--- src/rtl/cache_write_buffer_pkg.sv ---
// Shared definitions for the cache / write-buffer / memory path.
//   ADDR_W, DATA_W : line address and line data widths, common to the cache
//   WB_DEPTH       : default number of posted writeback entries
//   c_state_e      : cache-side handshake states
//   m_state_e      : memory-side drain/fetch states
package cache_pkg;
    localparam int ADDR_W   = 28;
    localparam int DATA_W   = 128;
    localparam int WB_DEPTH = 4;

    typedef enum logic [1:0] {
        C_IDLE  = 2'd0,
        C_RDMEM = 2'd1,
        C_ACK   = 2'd2
    } c_state_e;

    typedef enum logic [1:0] {
        M_IDLE = 2'd0,
        M_WR   = 2'd1,
        M_RD   = 2'd2
    } m_state_e;
endpackage

--- src/rtl/cache_write_buffer_if.sv ---
// Bus bundles around the write buffer.
//   cwb_cache_if : cache line port. master = cache, slave = write buffer.
//                  c_read/c_write/c_addr/c_wdata towards buffer, c_rdata/c_ready back.
//   cwb_mem_if   : memory line port. master = write buffer, slave = memory.
//                  mem_read/mem_write/mem_addr/mem_wdata towards memory,
//                  mem_rdata/mem_ready back.
interface cwb_cache_if #(
    parameter int ADDR_W = cache_pkg::ADDR_W,
    parameter int DATA_W = cache_pkg::DATA_W
);
    logic              c_read;
    logic              c_write;
    logic [ADDR_W-1:0] c_addr;
    logic [DATA_W-1:0] c_wdata;
    logic [DATA_W-1:0] c_rdata;
    logic              c_ready;

    modport master (output c_read, c_write, c_addr, c_wdata, input c_rdata, c_ready);
    modport slave  (input c_read, c_write, c_addr, c_wdata, output c_rdata, c_ready);
endinterface

interface cwb_mem_if #(
    parameter int ADDR_W = cache_pkg::ADDR_W,
    parameter int DATA_W = cache_pkg::DATA_W
);
    logic              mem_read;
    logic              mem_write;
    logic [ADDR_W-1:0] mem_addr;
    logic [DATA_W-1:0] mem_wdata;
    logic [DATA_W-1:0] mem_rdata;
    logic              mem_ready;

    modport master (output mem_read, mem_write, mem_addr, mem_wdata, input mem_rdata, mem_ready);
    modport slave  (input mem_read, mem_write, mem_addr, mem_wdata, output mem_rdata, mem_ready);
endinterface

--- src/rtl/cache_write_buffer_fifo.sv ---
// wbuf_fifo: DEPTH-entry circular store of posted writebacks with an address CAM.
//   clk, rst          : clock, synchronous active-high reset (empties the store)
//   push_i            : append {push_addr_i, push_data_i} at tail (caller ensures !full)
//   pop_i             : drop head entry (caller ensures !empty)
//   full_o, empty_o   : derived from the registered occupancy count
//   head_addr_o/data_o: oldest entry, the next one to drain
//   cam_addr_i        : lookup address
//   cam_hit_o/data_o  : any valid entry matches; data of the youngest match
module wbuf_fifo #(
    parameter int DEPTH  = 4,
    parameter int ADDR_W = 28,
    parameter int DATA_W = 128
) (
    input  logic              clk,
    input  logic              rst,
    input  logic              push_i,
    input  logic [ADDR_W-1:0] push_addr_i,
    input  logic [DATA_W-1:0] push_data_i,
    input  logic              pop_i,
    output logic              full_o,
    output logic              empty_o,
    output logic [ADDR_W-1:0] head_addr_o,
    output logic [DATA_W-1:0] head_data_o,
    input  logic [ADDR_W-1:0] cam_addr_i,
    output logic              cam_hit_o,
    output logic [DATA_W-1:0] cam_data_o
);
    localparam int PTR_W = $clog2(DEPTH);
    localparam int CNT_W = PTR_W + 1;

    logic [ADDR_W-1:0] addr_q [DEPTH];
    logic [DATA_W-1:0] data_q [DEPTH];
    logic [PTR_W-1:0]  head_q, tail_q;
    logic [CNT_W-1:0]  count_q;

    // Pointers wrap naturally because DEPTH is a power of two.
    always_ff @(posedge clk) begin
        if (rst) begin
            head_q  <= '0;
            tail_q  <= '0;
            count_q <= '0;
        end else begin
            if (push_i) tail_q <= tail_q + 1'b1;
            if (pop_i)  head_q <= head_q + 1'b1;
            count_q <= count_q + CNT_W'(push_i) - CNT_W'(pop_i);
        end
    end

    // Payload needs no reset: validity is defined purely by count_q.
    always_ff @(posedge clk) begin
        if (push_i) begin
            addr_q[tail_q] <= push_addr_i;
            data_q[tail_q] <= push_data_i;
        end
    end

    assign full_o      = (count_q == CNT_W'(DEPTH));
    assign empty_o     = (count_q == '0);
    assign head_addr_o = addr_q[head_q];
    assign head_data_o = data_q[head_q];

    // Scan from oldest to youngest so a later match overrides an earlier one;
    // the head stays searchable while it is being drained.
    logic [PTR_W-1:0] idx;
    always_comb begin
        cam_hit_o  = 1'b0;
        cam_data_o = '0;
        idx        = '0;
        for (int k = 0; k < DEPTH; k++) begin
            idx = head_q + PTR_W'(k);
            if ((CNT_W'(k) < count_q) && (addr_q[idx] == cam_addr_i)) begin
                cam_hit_o  = 1'b1;
                cam_data_o = data_q[idx];
            end
        end
    end
endmodule

--- src/rtl/cache_write_buffer.sv ---
// cache_write_buffer: posted writeback buffer between cache and main memory.
// Writebacks are acknowledged once queued and drained in the background; fetches
// are forwarded from the youngest queued match or else read from memory ahead of
// any queued writes (a write already on the bus always completes first).
//   clk, rst : clock, synchronous active-high reset (memory must reset with it)
//   cbus     : cache port (slave side), all outputs registered
//   mbus     : memory port (master side), all outputs registered
module cache_write_buffer #(
    parameter int DEPTH  = cache_pkg::WB_DEPTH,
    parameter int ADDR_W = cache_pkg::ADDR_W,
    parameter int DATA_W = cache_pkg::DATA_W
) (
    input  logic         clk,
    input  logic         rst,
    cwb_cache_if.slave   cbus,
    cwb_mem_if.master    mbus
);
    import cache_pkg::*;

    c_state_e          c_state_q;
    m_state_e          m_state_q;
    logic              rd_pend_q;
    logic              c_ready_q;
    logic [DATA_W-1:0] c_rdata_q;
    logic              mem_read_q, mem_write_q;
    logic [ADDR_W-1:0] mem_addr_q;
    logic [DATA_W-1:0] mem_wdata_q;

    logic              full, empty, cam_hit;
    logic [ADDR_W-1:0] head_addr;
    logic [DATA_W-1:0] head_data, cam_data;
    logic              push, pop, rd_take, rd_done;

    // Full uses the registered count only, so a pop in this cycle does not free
    // a slot for a push in the same cycle.
    assign push    = (c_state_q == C_IDLE) && cbus.c_write && !full;
    assign pop     = (m_state_q == M_WR) && mbus.mem_ready;
    assign rd_take = (m_state_q == M_IDLE) && rd_pend_q;
    assign rd_done = (m_state_q == M_RD) && mbus.mem_ready;

    wbuf_fifo #(.DEPTH(DEPTH), .ADDR_W(ADDR_W), .DATA_W(DATA_W)) u_fifo (
        .clk         (clk),
        .rst         (rst),
        .push_i      (push),
        .push_addr_i (cbus.c_addr),
        .push_data_i (cbus.c_wdata),
        .pop_i       (pop),
        .full_o      (full),
        .empty_o     (empty),
        .head_addr_o (head_addr),
        .head_data_o (head_data),
        .cam_addr_i  (cbus.c_addr),
        .cam_hit_o   (cam_hit),
        .cam_data_o  (cam_data)
    );

    // Cache side. Requests seen in C_ACK are the one the cache is about to drop,
    // so they are ignored there to avoid a double enqueue. Write wins over read.
    always_ff @(posedge clk) begin
        if (rst) begin
            c_state_q <= C_IDLE;
            c_ready_q <= 1'b0;
            c_rdata_q <= '0;
            rd_pend_q <= 1'b0;
        end else begin
            case (c_state_q)
                C_IDLE: begin
                    if (cbus.c_write) begin
                        if (!full) begin
                            c_ready_q <= 1'b1;
                            c_state_q <= C_ACK;
                        end
                    end else if (cbus.c_read) begin
                        if (cam_hit) begin
                            c_rdata_q <= cam_data;
                            c_ready_q <= 1'b1;
                            c_state_q <= C_ACK;
                        end else begin
                            rd_pend_q <= 1'b1;
                            c_state_q <= C_RDMEM;
                        end
                    end
                end
                C_RDMEM: begin
                    if (rd_take) rd_pend_q <= 1'b0;
                    if (rd_done) begin
                        c_rdata_q <= mbus.mem_rdata;
                        c_ready_q <= 1'b1;
                        c_state_q <= C_ACK;
                    end
                end
                C_ACK: begin
                    c_ready_q <= 1'b0;
                    c_state_q <= C_IDLE;
                end
                default: c_state_q <= C_IDLE;
            endcase
        end
    end

    // Memory side. A pending fetch beats draining, but only at M_IDLE, so an
    // in-flight write is never aborted.
    always_ff @(posedge clk) begin
        if (rst) begin
            m_state_q   <= M_IDLE;
            mem_read_q  <= 1'b0;
            mem_write_q <= 1'b0;
            mem_addr_q  <= '0;
            mem_wdata_q <= '0;
        end else begin
            case (m_state_q)
                M_IDLE: begin
                    if (rd_pend_q) begin
                        mem_read_q <= 1'b1;
                        mem_addr_q <= cbus.c_addr;
                        m_state_q  <= M_RD;
                    end else if (!empty) begin
                        mem_write_q <= 1'b1;
                        mem_addr_q  <= head_addr;
                        mem_wdata_q <= head_data;
                        m_state_q   <= M_WR;
                    end
                end
                M_WR: begin
                    if (mbus.mem_ready) begin
                        mem_write_q <= 1'b0;
                        m_state_q   <= M_IDLE;
                    end
                end
                M_RD: begin
                    if (mbus.mem_ready) begin
                        mem_read_q <= 1'b0;
                        m_state_q  <= M_IDLE;
                    end
                end
                default: m_state_q <= M_IDLE;
            endcase
        end
    end

    assign cbus.c_ready    = c_ready_q;
    assign cbus.c_rdata    = c_rdata_q;
    assign mbus.mem_read   = mem_read_q;
    assign mbus.mem_write  = mem_write_q;
    assign mbus.mem_addr   = mem_addr_q;
    assign mbus.mem_wdata  = mem_wdata_q;
endmodule

--- src/flat_wrapper.sv ---
// flat-port wrapper written by rule: the top's interface ports become plain ports
module cache_write_buffer_flat import cache_pkg::*;
#(
    parameter int DEPTH  = cache_pkg::WB_DEPTH,
    parameter int ADDR_W = cache_pkg::ADDR_W,
    parameter int DATA_W = cache_pkg::DATA_W
)
  (clk, rst, cbus_c_read, cbus_c_write, cbus_c_addr, cbus_c_wdata, cbus_c_rdata, cbus_c_ready, mbus_mem_read, mbus_mem_write, mbus_mem_addr, mbus_mem_wdata, mbus_mem_rdata, mbus_mem_ready);
  cwb_cache_if #(.ADDR_W(ADDR_W), .DATA_W(DATA_W)) cbus_i ();
  cwb_mem_if #(.ADDR_W(ADDR_W), .DATA_W(DATA_W)) mbus_i ();
  input  logic clk;
  input  logic rst;
  input wire logic [$bits(cbus_i.c_read)-1:0] cbus_c_read;
  input wire logic [$bits(cbus_i.c_write)-1:0] cbus_c_write;
  input wire logic [$bits(cbus_i.c_addr)-1:0] cbus_c_addr;
  input wire logic [$bits(cbus_i.c_wdata)-1:0] cbus_c_wdata;
  output wire logic [$bits(cbus_i.c_rdata)-1:0] cbus_c_rdata;
  output wire logic [$bits(cbus_i.c_ready)-1:0] cbus_c_ready;
  output wire logic [$bits(mbus_i.mem_read)-1:0] mbus_mem_read;
  output wire logic [$bits(mbus_i.mem_write)-1:0] mbus_mem_write;
  output wire logic [$bits(mbus_i.mem_addr)-1:0] mbus_mem_addr;
  output wire logic [$bits(mbus_i.mem_wdata)-1:0] mbus_mem_wdata;
  input wire logic [$bits(mbus_i.mem_rdata)-1:0] mbus_mem_rdata;
  input wire logic [$bits(mbus_i.mem_ready)-1:0] mbus_mem_ready;
  assign cbus_i.c_read = cbus_c_read;
  assign cbus_i.c_write = cbus_c_write;
  assign cbus_i.c_addr = cbus_c_addr;
  assign cbus_i.c_wdata = cbus_c_wdata;
  assign cbus_c_rdata = cbus_i.c_rdata;
  assign cbus_c_ready = cbus_i.c_ready;
  assign mbus_mem_read = mbus_i.mem_read;
  assign mbus_mem_write = mbus_i.mem_write;
  assign mbus_mem_addr = mbus_i.mem_addr;
  assign mbus_mem_wdata = mbus_i.mem_wdata;
  assign mbus_i.mem_rdata = mbus_mem_rdata;
  assign mbus_i.mem_ready = mbus_mem_ready;
  cache_write_buffer #(.DEPTH(DEPTH), .ADDR_W(ADDR_W), .DATA_W(DATA_W)) u_core (.clk(clk), .rst(rst), .cbus(cbus_i), .mbus(mbus_i));
endmodule
--- config.mk ---
export PLATFORM = asap7
export DESIGN_NAME = cache_write_buffer_flat
export DESIGN_NICKNAME = d
export VERILOG_FILES = /design/src/rtl/cache_write_buffer_pkg.sv /design/src/rtl/cache_write_buffer_if.sv /design/src/rtl/cache_write_buffer_fifo.sv /design/src/rtl/cache_write_buffer.sv /design/src/flat_wrapper.sv
export SDC_FILE = /design/constraint.sdc
export NUM_CORES = 2
export LEC_CHECK = 0
export BUFFER_PORTS_ARGS = -buffer_cell BUFx2_ASAP7_75t_R
export CORE_MARGIN = 1
export CORE_UTILIZATION = 60
export CORNER = WC
export CTS_CLUSTER_SIZE = 20
export DETAILED_ROUTE_END_ITERATION = 10
export GPL_TIMING_DRIVEN = 0
export PLACE_DENSITY = 0.81
export RECOVER_POWER = 100
export SETUP_SLACK_MARGIN = 5.0
export SKIP_CTS_REPAIR_TIMING = 1
export SYNTH_ARGS = -nofsm -noshare
export SYNTH_HDL_FRONTEND = slang
export SYNTH_HIERARCHICAL = 1
export SYNTH_MINIMUM_KEEP_SIZE = 0
export SYNTH_SLANG_ARGS = --single-unit
--- constraint.sdc ---
# times in ps, capacitances in fF
create_clock -name clk -period 1230 [get_ports clk]
set_clock_uncertainty 20 [all_clocks]
set_input_delay 246 -clock clk [delete_from_list [all_inputs] [get_ports clk]]
set_output_delay 246 -clock clk [all_outputs]
set_load 2 [all_outputs]
# Word level (Yosys, flattened, before mapping)
# Memories as Yosys holds them, arrays and structs flattened. A register that Yosys moved wholly into a read port is not among the register bits.
# Cells that the tools add are included.
[totals] ff_bits=299 latch_bits=0 ramBits=624 rom_bits=0 in_bits=289 out_inout_bits=287 elab_cells=127 n_memories=2
[classes] add_sub_neg=6 n_mul=0 n_div=0 order_cmp=4 n_eq_ne=26 n_shift=0 n_mux=48 n_bitwise=2 reduce_logical=27
[memory_table] name="u_core.u_fifo.data_q" depth=4 width=128 rd=4 rd_ports_with_merged_regs=1 write_ports=1 line_no="cache_write_buffer_fifo.sv:32" text="logic [DATA_W-1:0] data_q [DEPTH];"
[memory_table] name="u_core.u_fifo.addr_q" depth=4 width=28 rd=4 rd_ports_with_merged_regs=1 write_ports=1 line_no="cache_write_buffer_fifo.sv:31" text="logic [ADDR_W-1:0] addr_q [DEPTH];"
[ops] cell="128-bit 2-to-1 mux" count=8
[ops] cell="128-bit one-hot mux with 2 select lines" count=1
[ops] cell="28-bit equality test" count=4
[ops] cell="28-bit 2-to-1 mux" count=2
[ops] cell="2-bit 2-to-1 mux" count=12
[ops] cell="1-bit 2-to-1 mux" count=19
[ops] cell="5-bit AND reduction" count=3
[ops] cell="2-bit != test, second input constant" count=7
[ops] cell="2-bit by 1-bit != test with 1-bit output, second input constant" count=6
[ops] cell="1-bit logical AND" count=9
[ops] cell="3-bit AND reduction" count=3
[ops] cell="2-bit one-hot mux with 2 select lines" count=2
[ops] cell="1-bit by 3-bit < comparator with 1-bit output, first input constant" count=2
[ops] cell="2-bit by 3-bit < comparator with 1-bit output, first input constant" count=2
[ops] cell="3-bit by 2-bit != test with 1-bit output, second input constant" count=2
[ops] cell="3-bit != test, second input constant" count=2
[ops] cell="1-bit one-hot mux with 2 select lines" count=3
[ops] cell="2-bit nonzero test" count=3
[ops] cell="2-bit by 1-bit adder with 2-bit output, second input constant" count=2
[ops] cell="2-bit adder, second input constant" count=2
[ops] cell="2-bit by 1-bit equality test with 1-bit output, second input constant" count=2
[ops] cell="2-bit equality test, second input constant" count=2
[ops] cell="2-bit logical NOT" count=2
[ops] cell="2-bit AND reduction" count=2
[ops] cell="other kinds (10)" count=11

# Logic depth before layout (Yosys ltp)
# An unclocked memory read counts as a cell.
[depth] depth_word=11 depth_mapped=21 ltp_nobuf=12

# Modules after synthesis
# The synthesis kept the hierarchy.
[by_module_without_submodules] module="wbuf_fifo" instances=1 cells_each=6783 area_each_um2=737.340 seq_area_each_um2=184.583
[by_module_without_submodules] module="cache_write_buffer" instances=1 cells_each=1823 area_each_um2=226.121 seq_area_each_um2=85.147

# Worst setup path before layout
# No wires, ideal clock.
[synth_path] path_kind="input to register" startpoint="in cbus_c_addr[22]" endpoint="reg u_core.c_rdata_q[0], in the netlist u_core/cbus.c_rdata[0]" setup_ps=26.9 arrival_time_ps=986.9 t_required_ps=1183.1 path_slack_ps=196.3 cell_stages=17 n_path_buf=6 path_cell_list="BUFx2 -> AND2x2 -> AO22x1 -> OR4x1 -> OR4x1 -> OR4x1 -> NOR2x1 -> BUFx2 -> BUFx2 -> OR3x1 -> INVx1 -> OR4x1 -> NAND2x1 -> BUFx3 -> BUFx2 -> OA211x2 -> BUFx6f"
[synth_via] elab_cells_between_ends=22 classes_between="eq/ne: 5; mux: 12; reduce/logical: 5"
[synth_lines] item="start: declaration" line_no="flat_wrapper.sv:15" text="input wire logic [$bits(cbus_i.c_addr)-1:0] cbus_c_addr;"
[synth_lines] item="28-bit equality test" line_no="cache_write_buffer_fifo.sv:71" text="if ((CNT_W'(k) < count_q) && (addr_q[idx] == cam_addr_i)) begin"
[synth_lines] item="1-bit logical AND" line_no="cache_write_buffer_fifo.sv:71"
[synth_lines] item="1-bit 2-to-1 mux (3 in series)" line_no="cache_write_buffer_fifo.sv:71"
[synth_lines] item="1-bit 2-to-1 mux *" line_no="cache_write_buffer_fifo.sv:71"
[synth_lines] item="net u_core.cam_hit" line_no="cache_write_buffer.sv:29" text="logic full, empty, cam_hit;"
[synth_lines] item="2-bit by 1-bit != test with 1-bit output (no source line) *"
[synth_lines] item="5-bit AND reduction (no source line) *"
[synth_lines] item="end signal: assignment" line_no="cache_write_buffer.sv:75" text="c_rdata_q <= cam_data;"
[synth_lines] item="end signal: assignment" line_no="cache_write_buffer.sv:87" text="c_rdata_q <= mbus.mem_rdata;"
[synth_lines] item="end: declaration" line_no="cache_write_buffer.sv:24" text="logic [DATA_W-1:0] c_rdata_q;"
# Mark *: on every way through the listed nets, which the timed path passes. The rest lies on a longest branch. The select of a mux whose other input is x is not followed.
# A chain may end at the register's enable or synchronous reset.

# Final worst setup path
[layout_path] startpoint="reg u_core.u_fifo.head_q[1]" endpoint="reg u_core.c_rdata_q[89], in the netlist u_core/cbus.c_rdata[89]"
[layout_via] elab_cells_between_ends=23 classes_between="add/sub: 3; eq/ne: 4; mux: 10; reduce/logical: 4; memory: 2"
[layout_lines] item="start: declaration" line_no="cache_write_buffer_fifo.sv:33" text="logic [PTR_W-1:0] head_q, tail_q;"
[layout_lines] item="start signal: assignment" line_no="cache_write_buffer_fifo.sv:44" text="if (pop_i) head_q <= head_q + 1'b1;"
[layout_lines] item="2-bit by 1-bit adder with 2-bit output" line_no="cache_write_buffer_fifo.sv:70" text="idx = head_q + PTR_W'(k);"
[layout_lines] item="memory read 4 x 28 bit *"
[layout_lines] item="28-bit equality test" line_no="cache_write_buffer_fifo.sv:71"
[layout_lines] item="1-bit logical AND" line_no="cache_write_buffer_fifo.sv:71"
[layout_lines] item="1-bit 2-to-1 mux (2 in series)" line_no="cache_write_buffer_fifo.sv:71"
[layout_lines] item="1-bit 2-to-1 mux *" line_no="cache_write_buffer_fifo.sv:71"
[layout_lines] item="net u_core.cam_hit" line_no="cache_write_buffer.sv:29"
[layout_lines] item="2-bit by 1-bit != test with 1-bit output (no source line) *"
[layout_lines] item="5-bit AND reduction (no source line) *"
# Marked as above.

==> flow_summary.yaml <==
synth:
  synth_warnings: 34
  synth_ff_type: "DFFHQNx1"
  syn_nets: 8896
  synthTopCellsByArea: "DFFHQNx1, OA211x2, AO21x1"
  ys_seq_area_share_pct: 28.00
  async_flop_share_pct: 0
  synth_area_um2: 963.5
  yosysTopAreaCell: "DFFHQNx1"
  ys_seq_elements: 925
  synthCells: 8606
  synth.top_cell.area_share_pct: 28.00
  synth_cell_type_count: 43
  avgSynthCellArea_um2: 0.1120
critical_path:
  crit_type: "reg2reg"
  critPathCaptureType: "register"
  required_ps: 1343
  critPathLaunchType: "register"
  worstPathArrival_ps: 1350
  worst-path-max-fanout: 10
drt:
  dr_total_vias: 83270
  wirelength_m2_mm: 9.453
  routed_wl_mm: 31.70
  wl_per_cell_um: 3.292
  drtPass1Iterations: 5
  viasPerCell: 8.648
  drc: 0
  ant_nets: 0
  wl_m4_mm: 5.777
  wl_m3_mm: 13.95
  initialDrtViolationCount: 3168
power_and_ir_drop:
  vdd_ir_drop_max_uv: 1867
  power_per_cell_area_nw_per_um2: 4416
  power.switching_mw: 1.745
  pwr-share-comb_pct: 54.0
  p_int_mw: 2.790
  power_frac_seq_pct: 34.8
  swShare_pct: 38.37
  clockPowerShare_pct: 11.2
  p_leak_nw: 13560
die:
  die_x_um: 42.07
  die_y_um: 42.07
  start_util_pct: 60.26
  core.rowCount: 148
  core_area_um2: 1599
  dieArea_um2: 1770
  io_pins: 576
place:
  port_buffers: 575
  hpwlAfterDp_mm: 24.02
  gp_congestion: 0.7587
timing:
  timing_hold_violations_final: 0
  worst_slack_ps: -7.194
  final.setup.tns_ps: -112.2
  slew_headroom_pct: 37.78
  rsz0062_at_grt: "false"
  setup_violations: 31
  min_period_ps: 1237
  fmax_mhz: 808.3
  period_share_pct: 100.6
  slew_viol_final: 0
  worstMarginPinSlew_ps: 199.1
final_layout:
  final_cell_mix: "BUFx2, AO21x1, NAND2x1"
  final_common_cell: "BUFx2"
  diodes: 0
  area_growth_pct: 6.893
  drive_above_1_share_pct: 38.54
  fillers: 8911
  fin_nets: 9526
  fin_util_pct: 64.41
clocking:
  cts_root_buf: "BUFx8"
  clkLatencyLatePin_ps: 165
  cts_sinks: 925
  path_clk_slew_ps: 25
  h-tree-depth: 2
  max-clock-path-buffers: 3
  cts_made_buffers: 54
  cts_tree: "built"
global_route:
  grt_use_total_pct: 20.50
  grt_max_degree: 21
  grt_pass1_vias: 72790
  grt_pass1_wl_mm: 44.22
  grt_overflow_total: 0
hold_path:
  hold_path_class: "reg2reg"
job:
  maxCapViolCount: 0
run_status:
  violations: "setup timing"
  status: "finished, violations left"
critical path, stage by stage, from the launching register on:
cell and delay, ps:
DFFHQNx1 75, BUFx2 58, INVx2 43, BUFx3 56, AND2x2 47, AO22x1 53, OR4x1 74, OR4x1 62
OR4x1 88, NOR2x1 36, BUFx3 73, BUFx2 79, OR3x2 55, INVx1 22, OR4x1 86, NAND2x1 35
BUFx3 73, BUFx2 72, OA211x2 49, BUFx4 33
power by group through the flow:
stage	Sequential (mW)	Clock, mW	Combinational (mW)
4_1_cts	1.57	0.506	2.41
2_1_floorplan	1.53	0	2.06
3_3_place_gp	1.59	0	2.37
5_1_grt	1.60	0.527	2.53
6_report	1.58	0.507	2.46
3_5_place_dp	1.59	0	2.40
area by class of cell:
cell class / count / area (um^2) / share of cell area, %
Inverter: 887 / 38.84 / 3.771
Sequential cell: 925 / 269.7 / 26.19
Buffer: 1193 / 91.88 / 8.922
Tap cell: 371 / 10.82 / 1.050
Multi-Input combinational cell: 5600 / 556.7 / 54.06
Clock inverter: 5 / 0.4082 / 0.03964
Timing Repair Buffer: 575 / 41.92 / 4.070
Clock buffer: 73 / 19.55 / 1.898
layer usage:
layer	global-route usage, %	share of wire, %	up-vias
M6	0.3536	0.38	22
M3	39.01	44	8790
M5	8.838	7.4	109
M2	43.00	30	42870
M1	-	-	30070
M7	0.3003	0.18	-
M4	9.981	18	1411
worst paths after layout:
path                           startpoint                       to  slack [ps]  cells after the start
hold / removal       u_core/mbus.mem_read     u_core/mbus.mem_read          85                      3
setup reg to reg  u_core/u_fifo/head_q[1]  u_core/cbus.c_rdata[89]          -7                     19
hold reg to reg      u_core/mbus.mem_read     u_core/mbus.mem_read          85                      3
setup / recovery  u_core/u_fifo/head_q[1]  u_core/cbus.c_rdata[89]          -7                     19
stage by stage:
| stage | power [mW] | area, um^2 | cells | worst slack [ps] | hold slack [ps] |
|---|---|---|---|---|---|
| 2_1_floorplan | 3.595 | 963.5 | 8606 | 196.3 | 79.45 |
| 3_3_place_gp | 3.962 | 1016 | 9552 | -129.8 | 81.17 |
| 3_5_place_dp | 3.996 | 1016 | 9552 | -136.2 | 83.97 |
| 4_1_cts | 4.490 | 1036 | 9630 | -125.3 | 84.14 |
| 5_1_grt | 4.656 | 1030 | 9629 | 8.015 | 87.07 |
| 6_report | 4.548 | 1030 | 9629 | -7.194 | 84.58 |
Yosys cell counts (all sizes together), types with 11 or more instances:
cell type and number:
AO21 1297, BUF 1194, NAND2 1016, OA211 988, DFFHQN 925, INV 887
NOR2 797, AND2 311, OA21 292, AO221 259, AOI21 167, AND3 157
XNOR2 58, OR3 45, OR2 33, OAI21 28, AO32 20, AOI211 13
AOI22 13, AND4 12, OR4 11
flip-flops by register name (all words and copies together) (netlist names), named ones only:
name / cells
u_core/mbus.mem_read: 1
u_core/cbus.c_rdata: 128
u_core/mbus.mem_wdata: 128
u_core/rd_pend_q: 1
u_core/m_state_q: 2
u_core/u_fifo/tail_q: 2
u_core/u_fifo/head_q: 2
u_core/u_fifo/count_q: 3
u_core/u_fifo/data_q: 512
u_core/mbus.mem_addr: 28
u_core/u_fifo/addr_q: 112
u_core/mbus.mem_write: 1
u_core/c_state_q: 2
u_core/cbus.c_ready: 1
cell families (layout without fill, tap and decap cells):
family,Yosys count,in the layout,share of synthesized area (%)
fa+ha+maj,1,1,0.02119
simple gates,2410,2410,22.07
compound gates,3121,3121,34.56
flops,925,925,28.00
xor+xnor,68,68,1.132
buf+inv,2081,2733,14.22
(Power assumes the default switching activity.)
